===== config.mk =====
export PLATFORM = asap7
export DESIGN_NAME = mem_port_arbiter_flat
export DESIGN_NICKNAME = d
export VERILOG_FILES = /design/src/rtl/mem_port_arbiter_if.sv /design/src/rtl/mem_port_arbiter.sv /design/src/flat_wrapper.sv
export SDC_FILE = /design/constraint.sdc
export NUM_CORES = 1
export LEC_CHECK = 0
export BUFFER_PORTS_ARGS = -buffer_cell BUFx2_ASAP7_75t_R
export CAP_MARGIN = 20
export CORE_MARGIN = 1.5
export CORE_UTILIZATION = 37
export CORNER = TC
export DETAILED_ROUTE_END_ITERATION = 7
export PLACE_DENSITY_LB_ADDON = 0.2
export RECOVER_POWER = 100
export SYNTH_ARGS = -nofsm -noshare
export SYNTH_HDL_FRONTEND = slang
export SYNTH_SLANG_ARGS = --single-unit

===== constraint.sdc =====
# times in ps, capacitances in fF
create_clock -name clk -period 500 [get_ports clk]
set_input_delay 150 -clock clk [delete_from_list [all_inputs] [get_ports clk]]
set_output_delay 150 -clock clk [all_outputs]
set_load 0.5 [all_outputs]

===== src/rtl/mem_port_arbiter_if.sv =====
// Bundle of the fetch, memory-stage and RAM-side signals around mem_port_arbiter.
//   slave  : arbiter view (requests, flush and ram_rdata in; grants, returns, stalls, RAM drive out)
//   master : environment view (pipeline requesters plus the RAM model)
interface mem_port_arbiter_if #(
  parameter int unsigned ADDR_W = 32,
  parameter int unsigned DATA_W = 32
);
  // Fetch port
  logic              if_req;
  logic [ADDR_W-1:0] if_addr;
  logic              if_gnt;
  logic              if_rvalid;
  logic [DATA_W-1:0] if_rdata;
  // Memory-stage port
  logic              mem_req;
  logic              mem_we;
  logic [ADDR_W-1:0] mem_addr;
  logic [DATA_W-1:0] mem_wdata;
  logic              mem_gnt;
  logic              mem_rvalid;
  logic [DATA_W-1:0] mem_rdata;
  // Pipeline control
  logic              flush;
  logic              stall_if;
  logic              stall_mem;
  // RAM side
  logic              ram_en;
  logic              ram_we;
  logic [ADDR_W-1:0] ram_addr;
  logic [DATA_W-1:0] ram_wdata;
  logic [DATA_W-1:0] ram_rdata;

  modport slave (
    input  if_req, if_addr, mem_req, mem_we, mem_addr, mem_wdata, flush, ram_rdata,
    output if_gnt, if_rvalid, if_rdata, mem_gnt, mem_rvalid, mem_rdata,
    output stall_if, stall_mem, ram_en, ram_we, ram_addr, ram_wdata
  );

  modport master (
    output if_req, if_addr, mem_req, mem_we, mem_addr, mem_wdata, flush, ram_rdata,
    input  if_gnt, if_rvalid, if_rdata, mem_gnt, mem_rvalid, mem_rdata,
    input  stall_if, stall_mem, ram_en, ram_we, ram_addr, ram_wdata
  );
endinterface


===== src/rtl/mem_port_arbiter.sv =====
// Shares one single-port synchronous RAM between instruction fetch (read-only) and the
// memory stage (load/store). One access is granted per cycle; read data returns exactly one
// cycle later and is routed to the requester that owned the access. MEM has priority, but after
// STARVE_MAX consecutive contended MEM wins the fetch side takes the next contended cycle.
// Ports:
//   clk   : rising-edge clock
//   rst_n : asynchronous active-low reset
//   bus   : mem_port_arbiter_if.slave -- requests/grants, read returns, stalls, flush, RAM drive
module mem_port_arbiter #(
  parameter int unsigned ADDR_W     = 32,
  parameter int unsigned DATA_W     = 32,
  parameter int unsigned STARVE_MAX = 3
) (
  input logic                clk,
  input logic                rst_n,
  mem_port_arbiter_if.slave  bus
);

  localparam logic [3:0] StarveMaxC = 4'(STARVE_MAX);

  typedef enum logic [1:0] {
    OwnNone,
    OwnIf,
    OwnMem
  } owner_e;

  owner_e     owner_q;
  logic [3:0] starve_q;

  logic if_wins;
  logic mem_gnt;
  logic if_gnt;

  // Fetch only wins a contended cycle once MEM has starved it for STARVE_MAX grants;
  // a flush cancels that win and MEM is served instead.
  always_comb begin
    if_wins = bus.if_req & bus.mem_req & ~bus.flush & (starve_q == StarveMaxC);
    mem_gnt = bus.mem_req & ~if_wins;
    if_gnt  = bus.if_req & ~bus.flush & ~mem_gnt;
  end

  assign bus.mem_gnt   = mem_gnt;
  assign bus.if_gnt    = if_gnt;
  assign bus.stall_if  = bus.if_req & ~if_gnt & ~bus.flush;
  assign bus.stall_mem = bus.mem_req & ~mem_gnt;

  assign bus.ram_en    = mem_gnt | if_gnt;
  assign bus.ram_we    = mem_gnt & bus.mem_we;
  assign bus.ram_addr  = mem_gnt ? bus.mem_addr : bus.if_addr;
  assign bus.ram_wdata = bus.mem_wdata;

  // Returns are steered by who owned last cycle's read; a flush in the return cycle
  // kills a fetch return but never a load return.
  assign bus.if_rvalid  = (owner_q == OwnIf) & ~bus.flush;
  assign bus.if_rdata   = bus.ram_rdata;
  assign bus.mem_rvalid = (owner_q == OwnMem);
  assign bus.mem_rdata  = bus.ram_rdata;

  always_ff @(posedge clk or negedge rst_n) begin
    if (!rst_n) begin
      owner_q  <= OwnNone;
      starve_q <= 4'd0;
    end else begin
      if (if_gnt) begin
        owner_q <= OwnIf;
      end else if (mem_gnt && !bus.mem_we) begin
        owner_q <= OwnMem;
      end else begin
        owner_q <= OwnNone;
      end

      // Counts MEM grants that kept a live fetch waiting; flush cycles hold the count.
      if (!bus.if_req || if_gnt) begin
        starve_q <= 4'd0;
      end else if (mem_gnt && !bus.flush && (starve_q != StarveMaxC)) begin
        starve_q <= starve_q + 4'd1;
      end
    end
  end

endmodule


===== src/flat_wrapper.sv =====
// flat-port wrapper written by rule: the top's interface ports become plain ports
module mem_port_arbiter_flat 
#(
  parameter int unsigned ADDR_W     = 32,
  parameter int unsigned DATA_W     = 32,
  parameter int unsigned STARVE_MAX = 3
)
  (clk, rst_n, bus_if_req, bus_if_addr, bus_mem_req, bus_mem_we, bus_mem_addr, bus_mem_wdata, bus_flush, bus_ram_rdata, bus_if_gnt, bus_if_rvalid, bus_if_rdata, bus_mem_gnt, bus_mem_rvalid, bus_mem_rdata, bus_stall_if, bus_stall_mem, bus_ram_en, bus_ram_we, bus_ram_addr, bus_ram_wdata);
  mem_port_arbiter_if #(.ADDR_W(ADDR_W), .DATA_W(DATA_W)) bus_i ();
  input logic clk;
  input logic rst_n;
  input wire logic [$bits(bus_i.if_req)-1:0] bus_if_req;
  input wire logic [$bits(bus_i.if_addr)-1:0] bus_if_addr;
  input wire logic [$bits(bus_i.mem_req)-1:0] bus_mem_req;
  input wire logic [$bits(bus_i.mem_we)-1:0] bus_mem_we;
  input wire logic [$bits(bus_i.mem_addr)-1:0] bus_mem_addr;
  input wire logic [$bits(bus_i.mem_wdata)-1:0] bus_mem_wdata;
  input wire logic [$bits(bus_i.flush)-1:0] bus_flush;
  input wire logic [$bits(bus_i.ram_rdata)-1:0] bus_ram_rdata;
  output wire logic [$bits(bus_i.if_gnt)-1:0] bus_if_gnt;
  output wire logic [$bits(bus_i.if_rvalid)-1:0] bus_if_rvalid;
  output wire logic [$bits(bus_i.if_rdata)-1:0] bus_if_rdata;
  output wire logic [$bits(bus_i.mem_gnt)-1:0] bus_mem_gnt;
  output wire logic [$bits(bus_i.mem_rvalid)-1:0] bus_mem_rvalid;
  output wire logic [$bits(bus_i.mem_rdata)-1:0] bus_mem_rdata;
  output wire logic [$bits(bus_i.stall_if)-1:0] bus_stall_if;
  output wire logic [$bits(bus_i.stall_mem)-1:0] bus_stall_mem;
  output wire logic [$bits(bus_i.ram_en)-1:0] bus_ram_en;
  output wire logic [$bits(bus_i.ram_we)-1:0] bus_ram_we;
  output wire logic [$bits(bus_i.ram_addr)-1:0] bus_ram_addr;
  output wire logic [$bits(bus_i.ram_wdata)-1:0] bus_ram_wdata;
  assign bus_i.if_req = bus_if_req;
  assign bus_i.if_addr = bus_if_addr;
  assign bus_i.mem_req = bus_mem_req;
  assign bus_i.mem_we = bus_mem_we;
  assign bus_i.mem_addr = bus_mem_addr;
  assign bus_i.mem_wdata = bus_mem_wdata;
  assign bus_i.flush = bus_flush;
  assign bus_i.ram_rdata = bus_ram_rdata;
  assign bus_if_gnt = bus_i.if_gnt;
  assign bus_if_rvalid = bus_i.if_rvalid;
  assign bus_if_rdata = bus_i.if_rdata;
  assign bus_mem_gnt = bus_i.mem_gnt;
  assign bus_mem_rvalid = bus_i.mem_rvalid;
  assign bus_mem_rdata = bus_i.mem_rdata;
  assign bus_stall_if = bus_i.stall_if;
  assign bus_stall_mem = bus_i.stall_mem;
  assign bus_ram_en = bus_i.ram_en;
  assign bus_ram_we = bus_i.ram_we;
  assign bus_ram_addr = bus_i.ram_addr;
  assign bus_ram_wdata = bus_i.ram_wdata;
  mem_port_arbiter #(.ADDR_W(ADDR_W), .DATA_W(DATA_W), .STARVE_MAX(STARVE_MAX)) u_core (.clk(clk), .rst_n(rst_n), .bus(bus_i));
endmodule

==> results of run 1 <==
[sequential cells by signal (all words and copies together) (netlist names)]
signal and flops:
u_core.owner_q 2, u_core.starve_q 4
[cells by family after synthesis]
kind of cell           count (synthesis)  share of synthesized area
buffers and inverters                126                      0.332
AND/OR/NAND/NOR                      113                      0.362
AO/OA/AOI/OAI                         44                      0.222
flip-flops                             6                     0.0818
other                                  1                    0.00157
[report_power, final]
part	switching, uW	total (uW)	leakage (uW)	internal [uW]
clock network	4.83	10.9	0.000205	6.08
registers	0.621	9.66	0.000887	9.04
logic	16.2	44.5	0.0230	28.3
[worst paths after layout]
path                                         start                  to  slack [ps]  cells past startpoint
worst max-delay path                     bus_flush     bus_ram_addr[0]          19                      5
worst min-delay path            u_core.starve_q[0]  u_core.starve_q[0]          99                      1
worst max register to register  u_core.starve_q[0]   u_core.owner_q[1]         260                      4
worst min register to register  u_core.starve_q[0]  u_core.starve_q[0]          99                      1
max in group asynchronous                    rst_n  u_core.starve_q[2]         377                      1
min in group asynchronous                    rst_n   u_core.owner_q[0]         108                      1
[synth_stat cells]
cell type / count
AO221x2: 12
AOI21x1: 1
INVx1: 8
AND5x1: 2
OA211x2: 1
DFFASRHQNx1: 6
AO21x1: 2
AND3x1: 37
AND2x2: 66
OR2x6: 1
OA31x2: 1
AO221x1: 20
TIEHIx1: 1
OR4x2: 1
BUFx6f: 4
AND4x1: 1
NAND2x1: 1
OA21x2: 7
NOR2x1: 4
BUFx2: 114
[critical path: cells and delay by family]
kind                   cells  cell delay (ps)
AO/OA/AOI/OAI              1               43
buffers and inverters      3               84
AND/OR/NAND/NOR            1               46
[layout by cell type (no fill, tap or decap)]
cell / instances
OA211x2: 1
AO221x1: 20
OR4x2: 1
AND2x2: 66
AND5x1: 2
OA31x2: 1
NOR2x1: 4
AND3x1: 37
DFFASRHQNx1: 6
AO221x2: 12
NAND2x1: 1
INVx1: 8
OA21x2: 7
BUFx6f: 4
AND4x1: 1
BUFx3: 1
BUFx2: 114
AOI21x1: 1
AO21x1: 2
OR2x6: 1
TIEHIx1: 6
[through the flow]
step / util / worst slack (ps) / instance area (um2) / power, uW
2_1_floorplan: - / 73.5 / 28.0 / 47.2
3_3_place_gp: 0.411 / 32.0 / 29.7 / 54.6
3_5_place_dp: 0.411 / 31.5 / 29.7 / 54.8
4_1_cts: 0.414 / 31.5 / 30.0 / 65.7
5_1_grt: 0.414 / 13.1 / 29.9 / 68.3
6_report: 0.414 / 19.2 / 29.9 / 65.1
[layer usage]
layer | part of all wire | wire (um)
M7 | 0 | 0
M2 | 0.35 | 270
M3 | 0.39 | 297
M5 | 0.12 | 91
M6 | 0.025 | 19
M4 | 0.12 | 89
[final cells by class]
| cell class | count | area (um2) |
|---|---|---|
| fillers | 462 | 42.4 |
| multi-input cells | 157 | 16.3 |
| repair buffers | 116 | 8.76 |
| flip-flops and latches | 6 | 2.27 |
| well taps | 62 | 1.81 |
| inverters | 8 | 0.350 |
| tie cells | 6 | 0.262 |
| clock buffers | 3 | 0.219 |
==> impl_summary.md, run 1 <==
Timing
The number of hold-slack violations in the final timing report was 0. Setup violations remaining at the end of the flow were counted as 0. In this run the tightest slew margin relative to its limit is 0.672. The number of pins exceeding their max-slew limit in the final report is 0. Static timing analysis puts the maximum clock frequency at around 2100 MHz.

The share of the clock period used by the worst path after layout is 0.962. The final sum of negative setup slack is 0 ps. At the pin with the least slew margin, the transition time is ~100 ps. Setup repair after global routing left no endpoint under its margin. The worst slack on hold paths is 99.1 ps.

The time the final worst path needs with I/O delays and setup is 481 ps. The final setup skew is about 1.8 ps.

Yosys
Dividing the synthesized area by the synthesized cell count gives 0.0959 um2. The mapped netlist covers 27.8 um2. The top-area cell type share of the netlist area is 0.299.

Sorting the synthesized cells by area gives the leading types as BUFx2 (30%), AND2x2 (21%), AND3x1 (12%). The total of warnings raised by yosys is 1. After technology mapping, the gate count stands at slightly below 300. The number of different library cells used by synthesis comes to 20. The synthesized design spends more area on one cell type than any other, namely BUFx2.

The share of the Yosys chip area taken by registers is 0.0818. The register bit total from synthesis is 6.

Critical path
The highest fanout seen on the critical path is 23. The worst-path cell with the longest stage delay is OR4x2. Data on the critical path is required at its endpoint by around 350 ps.

The critical path goes through BUFx2, OR4x2, BUFx2, AO221x2, BUFx2. STA classifies the critical path startpoint as an input port. The delay of the slowest cell on the worst path is about 46 ps.

At the worst endpoint, the arrival time is roughly 330 ps. The worst setup path is of the input port to primary output kind. The worst setup path is captured at a primary output. In this design, the critical path's most frequently occurring cell is BUFx2.

Clocking
Post-CTS timing repair inserted 0 buffers for setup. The clock passes through at most 2 buffers. Buffers inserted during clock tree synthesis total 3. After clock tree synthesis, the flow added hold-fix buffers numbering 0.

The clock drives 6 sinks. Clock tree synthesis selected as its root buffer the cell BUFx2. For the worst-skew pair, the clock arrives at the later sink with an insertion delay of around 35 ps. The clock slew at the register clock pins of the worst setup and hold paths is 13 ps.

The count of H-tree levels built during CTS is 1. After clock tree synthesis, the repair step resized 0 gates. TritonCTS built the clock tree.

Pwr
The total power per unit cell area is approximately 2200 nW/um2. IR analysis of the VDD net gives a maximum drop of around 600 uV. Summed over all cells, the static leakage comes to 0.0241 uW.

Global route
The number of global-route vias before repair came to roughly 2,300. After global routing the overflow that remains totals 0. The wire length of the first global-routing pass is 1.11 mm.

The global routing stage identified its most utilized layer as M2. The maximum number of pins on one net before global-route repair is 44. The M4 usage in global routing is 0.0241. The M2 usage is 0.131. For this run, global-route usage on M3 was measured as 0.106. The combined global-route utilization of all metal layers is 0.0621.

Floorplan
The number of rows in the core area is 31. The boundary pin count is 270. The placeable core region is between 70 and 80 um2. The floorplan die area is approximately 140 um2. The initial core utilization is 0.385. The vertical extent of the die is roughly 12 um.

The floorplan step set the die width to approximately 12 um.

Routing
The remaining design rule violation count is 0. The number of nets with antenna violations after detailed routing is 0. Dividing the detail-routed wire length by the instance count gives approximately 2.1 um. The first-pass iteration count of the detailed router is 4.

Dividing the detail-routed via count by the number of cells gives 6.93. The routed layout has approximately 2,500 vias. The detailed router finished its first iteration with about 120 violations. The final routed wirelength across all metal layers is approximately 770 um.

Layout
The number of nets in the finished design is 432. The fraction of final layout cells sized beyond drive strength 1 is 0.703. The count of inserted antenna diode cells is 0.

The final instance count without filler cells is about 360. Relative to the synthesized area, the layout overhead comes to 7.60%.

Place
The total half-perimeter wirelength after legalization and detailed placement is 567 um. The quantity of I/O buffers inserted on ports is 109. The number of placed cells counting well taps is between 300 and 400. Routability-driven placement finished with a final weighted congestion of 0.506.

Hold path
The path class of the tightest hold or removal check is flip-flop to flip-flop.

Flow run
The count of maximum capacitance violations is 0.

Run status
The flow ran to the end, and the final reports show no timing, DRC or antenna violations.
Note: power is estimated with default switching activity, not from simulation.
==> inputs of run 2 (changes only) <==
Settings changed: PLACE_DENSITY set to 0.93, PLACE_DENSITY_LB_ADDON 0.2 to unset.
==> impl_summary.md, run 2 (synthesized netlist as in run 1, its figures left out) <==
Run status
The flow ran to the end, and the final reports show no timing, DRC or antenna violations.

Floorplan
For this configuration, the core starts out at a cell density of 0.385. The vertical extent of the die is around 12 um. The region available for standard cell placement spans 72.3 um2. The number of rows in the core area is 31. The overall die width is ~12 um. The boundary pin count is 270.

The floorplan die area is ~140 um2.

Place
The number of placed cells counting well taps is ~360. Summed over all nets, the half-perimeter wirelength after detailed placement is approximately 610 um. The quantity of I/O buffers inserted on ports is roughly 110. The congestion estimate from routability-driven global placement came to 0.532.

Flow run
The count of maximum capacitance violations is 0.

Layout
The area used by sequential logic in the layout is 2.27 um2. The library cells used most frequently in the layout, excluding fill and tap cells, are BUFx2 (114), AND2x2 (66), AND3x1 (37), AO221x1 (20), AO221x2 (12). The number of nets in the finished design is roughly 430. Relative to the synthesized area, the layout overhead comes to 7.39%. The number of antenna diodes in the final layout is 0. The largest registers in the layout are u_core.starve_q x4, u_core.owner_q x2. The register with the most flip-flops in the layout has 4 of them. The register bank with the most flops is u_core.starve_q.

The library cell used most frequently in the layout, excluding fill and tap cells, is BUFx2. The final instance count without filler cells is 360. Fill cells in the final layout number around 400. The fraction of final layout cells sized beyond drive strength 1 is 0.705. The area occupied by multi-input gates is between 15 and 20 um2.

Critical path
The type of the setup path with the least slack is input port to primary output. Data on the critical path is required at its endpoint by 350 ps. The arrival time of the worst setup path is around 320 ps. The startpoint kind of the worst setup timing path is an input port. Tracing the worst setup path back leads to its startpoint at bus_flush. The worst flop-to-flop path startpoint is u_core.starve_q[1]. The worst register-to-register path has a depth of 3.

The last element of the critical path is bus_ram_addr[26]. In this run the register-to-register setup slack is 250 ps. The worst setup path is captured at a primary output. The reg-to-reg endpoint is u_core.owner_q[0].

The highest fanout seen on the critical path is 16.

Timing
The number of pins exceeding their max-slew limit in the final report is 0. Subtracting the final worst setup slack from the clock period gives roughly 470 ps. The relative slew slack is 0.658. For the final routed database, the setup TNS stands at 0 ps. Derived from the worst setup path, the maximum achievable clock frequency is approximately 2100 MHz.

At the pin with the least slew margin, the transition time is ~110 ps. Dividing the final minimum period by the clock period gives 0.945. The number of hold-slack violations in the final timing report came to 0. Setup repair after global routing left no endpoint under its margin.

The final setup skew is between 1.5 and 2 ps. Setup violations remaining at the end of the flow were counted as 0.

Pwr
The worst supply voltage drop on vdd is 466 uV. The total power is 65.3 uW. The total power per unit cell area is around 2200 nW/um2. The analysis attributes to cell leakage a power of about 0.024 uW.

Global route
The maximum number of pins on one net before global-route repair is 44. The residual overflow from global routing is 0. The number of global-route vias before repair is between 2,000 and 2,500.

Across every metal layer, demand over resource in global routing totals 0.0654. The wire length of the first global-routing pass is ~1.2 mm.

Routing
After detailed routing, the wire length on M2 is 232 um. The number of nets with antenna violations after detailed routing is 0. The remaining design rule violation count is 0. After detailed routing, the average wire length per cell comes to between 2 and 2.5 um. The final route contains between 2,000 and 2,500 vias.

Summed over all nets, wire length on M3 after detailed routing comes to between 300 and 400 um. The average via count per standard cell is between 6 and 7. In this run the top signal layer used is M6. The final routed wirelength across all metal layers is between 700 and 800 um. For this run, the detailed router's first-pass iteration total came to 5. After detailed routing, the M4 layer carries between 90 and 100 um of wire. The number of violations reported at the end of detailed-routing iteration 0 is between 70 and 80.

Clocking
The cell sitting at the root of the clock tree is a BUFx2. The clock passes through at most 2 buffers. CTS built an H-tree with a depth of 1. The count of hold buffers inserted by post-cts repair is 0. The post-CTS setup repair buffer count is 0. The clock reaches the later pin of the worst-skew pair after 36 ps.

TritonCTS built the clock tree. The number of instances resized during post-cts repair is 0. Counting the buffers created by CTS gives 3. The clock slew at the register clock pins of the worst setup and hold paths is 12 ps. The clock net in this run drives a total of 6 sinks.

Hold path
The worst hold path class is flip-flop to flip-flop. Along the worst hold path, the cell count comes to 1.
## run 2: final cells by class
class                   instances  area share
clock buffers                   3     0.00732
inverters                       8      0.0117
multi-input cells             157       0.542
flip-flops and latches          6      0.0761
well taps                      62      0.0605
tie cells                       6     0.00878
repair buffers                118       0.293
## run 2: worst min-delay path by stage
stage,endpoint,slack (ps),startpoint
2_1_floorplan,u_core.starve_q[0],86,u_core.starve_q[0]
3_3_place_gp,u_core.starve_q[0],96,u_core.starve_q[0]
3_5_place_dp,u_core.starve_q[0],98,u_core.starve_q[0]
4_1_cts,u_core.starve_q[0],98,u_core.starve_q[0]
5_1_grt,u_core.starve_q[0],101,u_core.starve_q[0]
6_report,u_core.starve_q[0],98,u_core.starve_q[0]
## run 2: through the flow
stage / instance area (um2) / setup WS (ps) / hold WS, ps / util
2_1_floorplan: 28.0 / 73.5 / 85.9 / -
3_3_place_gp: 29.7 / 38.9 / 96.4 / 0.411
3_5_place_dp: 29.7 / 36.8 / 98.4 / 0.411
4_1_cts: 30.0 / 36.3 / 98.2 / 0.414
5_1_grt: 29.9 / 20.5 / 101 / 0.413
6_report: 29.9 / 27.3 / 97.6 / 0.413
## run 2: worst max-delay path, cell delays in order
cell	delay, ps
BUFx2	23
OR4x2	47
BUFx2	37
AO221x2	41
BUFx2	20
## run 2: power breakdown
part           internal [uW]  switching, uW  leakage [uW]
combinational           28.2           16.4        0.0228
sequential              9.04          0.598      0.000887
clock                   6.07           4.99      0.000205
## run 2: routing by layer
layer	global-route usage	up-vias
M7	0	-
M6	0.0153	0
M5	0.0461	51
M4	0.0250	175
M3	0.122	199
M2	0.120	1144
M1	-	910
==> inputs of run 3 (changes only) <==
Clock period 500 ps to 612 ps, I/O delays scaled along.
==> impl_summary.md, run 3 (synthesized netlist as in run 1, its figures left out) <==
Run status
The flow ran to the end, and the final reports show no timing, DRC or antenna violations.

Timing
The relative slew slack is 0.566. The share of the clock period used by the worst path after layout is 0.903. Setup repair after global routing left no endpoint under its margin.

Summed over all failing endpoints, the final setup total negative slack is 0 ps. The number of hold-slack violations in the final timing report came to 0. The number of pins exceeding their max-slew limit in the final report came to 0.

Setup violations remaining at the end of the flow were counted as 0. The maximum clock frequency is between 1500 and 2000 MHz. The worst slack on hold paths is approximately 100 ps. The time the final worst path needs with I/O delays and setup is 552 ps. At the pin with the least slew margin, the transition time is about 140 ps. Clock skew on the completed layout was measured at ~1.5 ps.

Critical path
The worst flop-to-flop path startpoint is u_core.starve_q[0]. The worst register-to-register path has a setup slack of around 350 ps. The worst-path cell with the longest stage delay is OR4x2. The cell count of the worst reg-to-reg path is 3. The worst setup path is launched from an input port. The reg-to-reg endpoint is u_core.owner_q[1]. The cell with the most instances on the worst path is BUFx2. The worst setup path is captured at a primary output. The last element of the critical path is bus_ram_addr[25]. Walking the worst path, the cells encountered are BUFx2, OR4x2, AO221x2, BUFx2. The highest fanout seen on the critical path is 35.

The data required time at the worst endpoint is 428 ps. The start point of the critical path is bus_flush. The delay of the slowest cell on the worst path is about 88 ps. The arrival time of the worst setup path is 369 ps. The type of the setup path with the least slack is input port to primary output.

Layout
The area added between synthesis and finish is 6.76%. The final instance count without filler cells is around 360. The register bank with the most flops is u_core.starve_q. The count of inserted antenna diode cells is 0.

The layout filler cell count is around 380. At the end of the flow, the number of nets in the layout was between 400 and 500. The largest registers in the layout are u_core.starve_q x4, u_core.owner_q x2. At the end of the flow the core is filled with cells to 0.411. The flip-flop count of the largest register after layout is 4. The most common cell after layout, fill and taps aside is BUFx2.

The fraction of final layout cells sized beyond drive strength 1 is 0.703. The top cell types in the final layout, fill and taps aside, are BUFx2 (114), AND2x2 (66), AND3x1 (37), AO221x1 (20), AO221x2 (12).

Floorplan
The floorplan die area is about 140 um2. The placeable core region is approximately 72 um2. In this run the core area contains 31 standard-cell rows. The initial core utilization is 0.385. Pin placement for this block handled 270 I/O pins. From bottom edge to top edge, the die measures around 12 um. The floorplan step set the die width to roughly 12 um.

Routing
After detailed routing, the average wire length per cell comes to between 2 and 2.5 um. The number of nets with antenna violations after detailed routing is 0. Across all layers, the routed design uses around 2,500 vias. The average via count per standard cell is between 6 and 7. Wires add up to just under 800 um.

The first-pass iteration count of the detailed router is 3. The remaining design rule violation count is 0. The detailed router finished its first iteration with a little over 100 violations.

Global route
The wire length of the first global-routing pass is about 1.2 mm. Global routing finished with a remaining overflow of 0. The maximum number of pins on one net before global-route repair is 44. The number of global-route vias before repair is about 2,400.

The combined global-route utilization of all metal layers is 0.0647.

Clocking
The TritonCTS clock tree is done. The tree built by TritonCTS fans out to 6 sinks. The clock tree root buffer cell is BUFx2. Once the clock tree was built, the setup fixing pass inserted 0 buffers. The clock slew at the register clock pins of the worst setup and hold paths is roughly 12 ps. The clock latency on the worst-skew pair is 36 ps. Hold repair after CTS inserted 0 buffers. The number of CTS-inserted buffers is 3. CTS built an H-tree with a depth of 1. The maximum clock insertion buffer count is 2. In this run, post-CTS repair resized a total of 0 instances.

Flow run
The tool flagged a number of max-cap violations equal to 0.

Pwr
The clock share of power is 0.169. In this run the static leakage power is 0.0234 uW. The switching part of the total power is 0.336. The net switching power figure is between 15 and 20 uW. The share of total power dissipated in sequential elements is 0.149. The total power per unit cell area is 1790 nW/um2.

Overall power consumption after layout is estimated at approximately 53 uW. Internal power comes to between 30 and 40 uW. The share of total power dissipated in combinational logic is 0.682. The worst supply voltage drop on vdd is approximately 380 uV.

Place
The global placer's final weighted congestion is roughly 0.53. The number of placed cells counting well taps is 355. The count of buffers added on input and output ports is between 100 and 150.

The total half-perimeter wirelength after legalization and detailed placement is around 600 um.

Hold path
The tightest min-delay check is of the flip-flop to flip-flop type.
run 3: changes by cell type in the layout (fill, tap and decap cells not counted):
cell | before | now
BUFx3 | 6 | 5
BUFx6f | 1 | 0
OR2x4 | 1 | 0
OR2x6 | 0 | 1
run 3: per-stage QoR:
stage / area (um2) / setup WS, ps
2_1_floorplan: 28.0 / 118
3_3_place_gp: 29.5 / 64.3
3_5_place_dp: 29.5 / 60.7
4_1_cts: 29.7 / 60.3
5_1_grt: 29.7 / 53.0
6_report: 29.7 / 59.6
run 3: power by group through the flow:
stage               Combinational, uW  Clock (uW)  Sequential [uW]
floorplan                        30.8           0             7.75
finish                           36.3        9.02             7.93
global placement                 36.1           0             8.01
global route                     38.4        9.37             7.94
detailed placement               36.6           0             8.04
CTS                              36.7        8.93             7.90
run 3: how the worst min path moves through the flow:
stage / slack (ps) / from / endpoint / cells after the start
after floorplan: 86 / u_core.starve_q[0] / u_core.starve_q[0] / 2
after global placement: 97 / u_core.starve_q[0] / u_core.starve_q[0] / 1
after detailed placement: 100 / u_core.starve_q[0] / u_core.starve_q[0] / 1
after CTS: 100 / u_core.starve_q[0] / u_core.starve_q[0] / 1
after global routing: 103 / u_core.starve_q[0] / u_core.starve_q[0] / 1
final: 100 / u_core.starve_q[3] / u_core.starve_q[3] / 2
run 3: area by class of cell:
type,count,area [um2],area share
multi-input cells,157,16.3,0.547
flip-flops and latches,6,2.27,0.0766
clock buffers,3,0.219,0.00736
well taps,62,1.81,0.0609
inverters,8,0.350,0.0118
tie cells,6,0.262,0.00884
repair buffers,116,8.53,0.287
run 3: routing by layer:
layer | wire [um] | part of all wire | global-route usage | up-vias
M7 | 0 | 0 | 0 | -
M2 | 238 | 0.31 | 0.123 | 1196
M4 | 90 | 0.12 | 0.0241 | 176
M3 | 328 | 0.43 | 0.119 | 177
M6 | 13 | 0.017 | 0.0153 | 0
M5 | 98 | 0.13 | 0.0434 | 49
M1 | - | - | - | 906
run 3: worst max-delay path: cells and delay by family:
family | cells | cell delay, ps
compound gates | 1 | 49
simple gates | 1 | 88
buf+inv | 2 | 43
